### config.mk
export PLATFORM = ihp-sg13g2
export DESIGN_NAME = cic_interpolator
export DESIGN_NICKNAME = d
export VERILOG_FILES = /design/src/rtl/cic_interpolator.sv
export SDC_FILE = /design/constraint.sdc
export NUM_CORES = 1
export LEC_CHECK = 0
export BUFFER_PORTS_ARGS = -buffer_cell sg13g2_buf_2
export CAP_MARGIN = 5
export CORE_UTILIZATION = 40
export DETAILED_ROUTE_END_ITERATION = 7
export MAX_ROUTING_LAYER = Metal4
export PLACE_DENSITY = 0.59
export SETUP_SLACK_MARGIN = 0.4
export SLEW_MARGIN = 20
export SYNTH_ARGS = -nofsm -noshare
export SYNTH_HDL_FRONTEND = slang
export SYNTH_SLANG_ARGS = --single-unit
### constraint.sdc
create_clock -name clk -period 4.6 [get_ports clk]
set_clock_uncertainty 0.1 [all_clocks]
set_input_delay 1.38 -clock clk [delete_from_list [all_inputs] [get_ports clk]]
set_output_delay 1.38 -clock clk [all_outputs]
set_load 0.05 [all_outputs]
### src/rtl/cic_interpolator.sv
// CIC interpolator: N comb stages at the input rate, zero-stuffing upsampler,
// N integrators at the output rate, with a registered output.
module cic_interpolator #(
    parameter int WIDTH_IN  = 8,
    parameter int RATE      = 4,
    parameter int N         = 2,
    localparam int WIDTH_OUT = WIDTH_IN + (N - 1) * $clog2(RATE)
) (
    input  logic                 clk,
    input  logic                 rstn,
    input  logic [WIDTH_IN-1:0]  in,
    input  logic                 in_valid,
    output logic                 in_ready,
    output logic [WIDTH_OUT-1:0] out,
    output logic                 out_valid,
    output logic                 underrun
);

    localparam int PH_W = (RATE > 1) ? $clog2(RATE) : 1;

    if (RATE < 2 || (RATE & (RATE - 1)) != 0) begin : g_bad_rate
        $error("cic_interpolator: RATE must be a power of 2 and at least 2");
    end
    if (N < 1 || N > 6) begin : g_bad_n
        $error("cic_interpolator: N must be in 1..6");
    end

    function automatic logic signed [WIDTH_OUT-1:0] sext(input logic signed [WIDTH_IN-1:0] v);
        return WIDTH_OUT'(v);
    endfunction

    logic [PH_W-1:0]             ph;
    logic                        slot;
    logic signed [WIDTH_OUT-1:0] x_p0;
    logic signed [WIDTH_OUT-1:0] comb_c_p0 [N];
    logic signed [WIDTH_OUT-1:0] comb_n_p0;
    logic signed [WIDTH_OUT-1:0] comb_d [N];
    logic signed [WIDTH_OUT-1:0] s_p1;
    logic signed [WIDTH_OUT-1:0] integ_p2 [N];
    logic signed [WIDTH_OUT-1:0] out_p3;
    logic [N+1:0]                vld_p;

    assign slot     = (ph == '0);
    assign in_ready = rstn & slot;
    assign x_p0     = (slot && in_valid) ? sext($signed(in)) : '0;

    always_comb begin
        logic signed [WIDTH_OUT-1:0] acc;
        acc = x_p0;
        for (int k = 0; k < N; k++) begin
            comb_c_p0[k] = acc;
            acc          = acc - comb_d[k];
        end
        comb_n_p0 = acc;
    end

    // Control: ph wraps on its own because RATE is a power of 2
    always_ff @(posedge clk or negedge rstn) begin
        if (!rstn) begin
            ph       <= '0;
            underrun <= 1'b0;
            vld_p    <= '0;
        end else begin
            ph       <= ph + 1'b1;
            underrun <= slot & ~in_valid;
            vld_p    <= {vld_p[N:0], 1'b1};
        end
    end

    // Stage p0 -> p1: comb delays advance only on slot edges; zero stuffing otherwise
    always_ff @(posedge clk or negedge rstn) begin
        if (!rstn) begin
            for (int k = 0; k < N; k++) comb_d[k] <= '0;
            s_p1 <= '0;
        end else begin
            if (slot) begin
                for (int k = 0; k < N; k++) comb_d[k] <= comb_c_p0[k];
            end
            s_p1 <= slot ? comb_n_p0 : '0;
        end
    end

    // Stage p1 -> p2 -> p3: integrator chain, then output register
    always_ff @(posedge clk or negedge rstn) begin
        if (!rstn) begin
            for (int k = 0; k < N; k++) integ_p2[k] <= '0;
            out_p3 <= '0;
        end else begin
            integ_p2[0] <= integ_p2[0] + s_p1;
            for (int k = 1; k < N; k++) integ_p2[k] <= integ_p2[k] + integ_p2[k-1];
            out_p3 <= integ_p2[N-1];
        end
    end

    assign out       = out_p3;
    assign out_valid = vld_p[N+1];

endmodule
==> impl_metrics.tcl <==
set metrics [dict create \
    status "complete, but fails checks" \
    violations "fanout limit" \
    routedWlPerCell_um 20.6 \
    crit_path_start_kind "primary input" \
    switching_share_pct 25.9 \
    syn_area_sq_um 6650 \
    synth_comb_area_leader "simple AND/OR/NAND/NOR gates" \
    antenna_found_initial 0 \
    ctsHtreeMaxLevel 4 \
    p_leak_nw 596 \
    die_area_sq_um 26900 \
    drc 0 \
    grt_max_degree 17 \
    synth_seq_area_share_pct 47.2 \
    synth_nets 425 \
    hp-class "flop to flop" \
    cp.required_ps 4710 \
    pwr-share-clk_pct 19.3 \
    critical_path_peak_fanout 8 \
    rsz0062_at_grt "no" \
    synth_compound_gate_area_share_pct 13.9 \
    tap_cells 0 \
    clock.fmax_mhz 291 \
    pwr-share-seq_pct 53.4 \
    cts_setup_buffers 0 \
    cts_resized 0 \
    post-place-ws_ps 881 \
    end_kind "flop" \
    port_buffers 23 \
    tritoncts "built" \
    routed_wl_mm 9.23 \
    grt_pass1_wl_mm 15.8 \
    clkTransAtPathRegs_ps 30 \
    fin_crit_ps 3430 \
    fin_nets 462 \
    cts_hold_buffers 0 \
    design.core.area_sq_um 16000 \
    report.final.slew_viol_count 0 \
    areaGrowthSynthToFinish_pct 7.32 \
    cap_violations 0 \
    yosysWarnings 1 \
    routed_via_density 6.10 \
    cts_buffers 17 \
    grt_pass1_vias 2792 \
    synth_cells 414 \
    place_hpwl_mm 6.98 \
    cts-root-buf "buf_4" \
    grt_util_all_layers_pct 6.98 \
    vias 2739 \
    drive_gt1_share_pct 11.4 \
    combPwrFrac_pct 27.3 \
    antenna_left 0 \
    overflow 0 \
    fin_tns_setup_ps 0 \
    gp_congestion 0.563 \
    start_util_pct 41.4 \
    cts_sinks 64 \
    drt-initial-drc-count 145 \
    num_rows 33 \
    powerDensity_nw_per_um2 297 \
    clk_latency_ps 330 \
    final.period_utilization_pct 74.6 \
    synth_xor_xnor_area_share_pct 12.9 \
    ys_types 38 \
    die_x_um 164 \
    peakVddDrop_uv 4670 \
    power.switching_uw 549 \
    ys_ff_latch 64 \
    drtPass1Iterations 4 \
    diodes 0 \
    mostFrequentLayoutCell "dfrbpq_1" \
    whs_ps 92.5 \
    path_class "primary input to flop" \
    dr_wl_metal3_mm 3.94 \
    finalPower_mw 2.12 \
    metal2Wirelength_mm 5.08 \
    setup_viol 0 \
    wl_metal4_um 214 \
    clock_path_buffers 2 \
    finalWorstSetupSlack_ps 1170 \
    yosys.area_share.simple_pct 19.1 \
    most-common-layout-cells "64 x dfrbpq_1, 45 x xnor2_1, 43 x o21ai_1, 42 x nor2_1, 36 x nand2_1" \
    die_height_um 164 \
    worst_pin_slew_ps 517 \
    avgSynthCellArea_sq_um 16.1 \
    synthMuxAreaShare_pct 0.846 \
    hold_violations 0 \
    cp.arrival_ps 3540 \
    fanout_violations 1 \
    p_int_mw 1.57 \
    reg2reg_setup_slack_ps 1970 \
    pin_count 24 \
    maxSlewHeadroom_pct 79.4 \
]
[cells in the mapped netlist]
cell      instances  area, sq um
or3_1             1         12.7
buf_1            14          102
nor2b_2           1         12.7
buf_8             3         70.8
nand2b_1          9         81.6
nor3_1            7         63.5
mux2_1            2         36.3
nor2_2            1         10.9
o21ai_1          43          390
nand3_1          10         90.7
nand2_2           1         10.9
or2_1             6         54.4
a21o_1            6         76.2
nor2b_1           2         18.1
tiehi             1         7.26
buf_4             3         43.5
mux2_2            1         20.0
a221oi_1          9          131
nand3b_1          2         25.4
a21oi_2           2         29.0
xor2_1           14          203
or3_2             2         29.0
a22oi_1          10          108
inv_1            26          142
nor2_1           42          305
or2_2             2         21.8
nor4_1            3         32.7
and3_1            4         50.8
xnor2_1          45          653
nor4_2            1         21.8
nand2_1          36          261
and2_1            9         81.6
buf_2             4         36.3
a21oi_1          21          191
nand4_1           4         43.5
or4_1             1         14.5
and4_1            2         29.0
dfrbpq_1         64         3140
[layout make-up]
type	count	area, sq um
inverter	26	142
multi-input combinational	299	3110
sequential	64	3140
clock buffer	17	392
tie	1	7.26
fill	956	8910
timing repair buffer	42	347
[metal layers]
metal,vias to the layer above,global-route usage [%],part of all wire (%)
Metal4,0,0,2.3
Metal3,56,8.04,43
Metal2,1175,12.6,55
Metal1,1508,-,-
Metal5,-,-,0
[cell families (layout without fill, tap and decap cells)]
group | count (synthesis) | after routing
AO/OA/AOI/OAI | 91 | 91
XOR/XNOR | 59 | 59
buffers and inverters | 50 | 85
flip-flops | 64 | 64
multiplexers | 3 | 3
other | 1 | 1
AND/OR/NAND/NOR | 146 | 146
[worst max-delay path, stage by stage]
cell,delay [ps]
buf_2,70
nor2b_2,40
o21ai_1,190
nand4_1,210
a221oi_1,490
nor3_1,100
a221oi_1,180
mux2_1,230
nor3_1,170
o21ai_1,140
a22oi_1,150
or3_1,140
a21oi_2,50
[power by group through the flow]
stage / Combinational (mW) / Sequential [mW] / Clock, mW
final: 0.579 / 1.13 / 0.409
after global routing: 0.644 / 1.15 / 0.447
after CTS: 0.583 / 1.14 / 0.422
after detailed placement: 0.581 / 1.14 / 0
after global placement: 0.561 / 1.14 / 0
after floorplan: 0.440 / 1.18 / 0
[state kept, by name, summed over array words and instances (netlist names)]
name / cells
integ_p2: 20
comb_d: 17
out: 10
s_p1: 10
vld_p: 4
ph: 2
underrun: 1
[stage by stage]
step                      instances  util, %  area [sq um]
final                           449     44.4          7130
after global routing            449     44.4          7130
after CTS                       449     44.4          7130
after detailed placement        432     42.0          6740
after global placement          432     42.0          6740
after floorplan                 414        -          6650
[path summary, 6_finish.rpt]
kind / end / from / cells after the start
worst max-delay path: s_p1[9] / in[0] / 13
worst max register to register: s_p1[9] / comb_d[10] / 12
worst min register to register: vld_p[1] / vld_p[0] / 0
max in group asynchronous: comb_d[1] / rstn / 4
worst min-delay path: vld_p[1] / vld_p[0] / 0
min in group asynchronous: vld_p[1] / rstn / 1
Power figures use the tool's default switching activity.
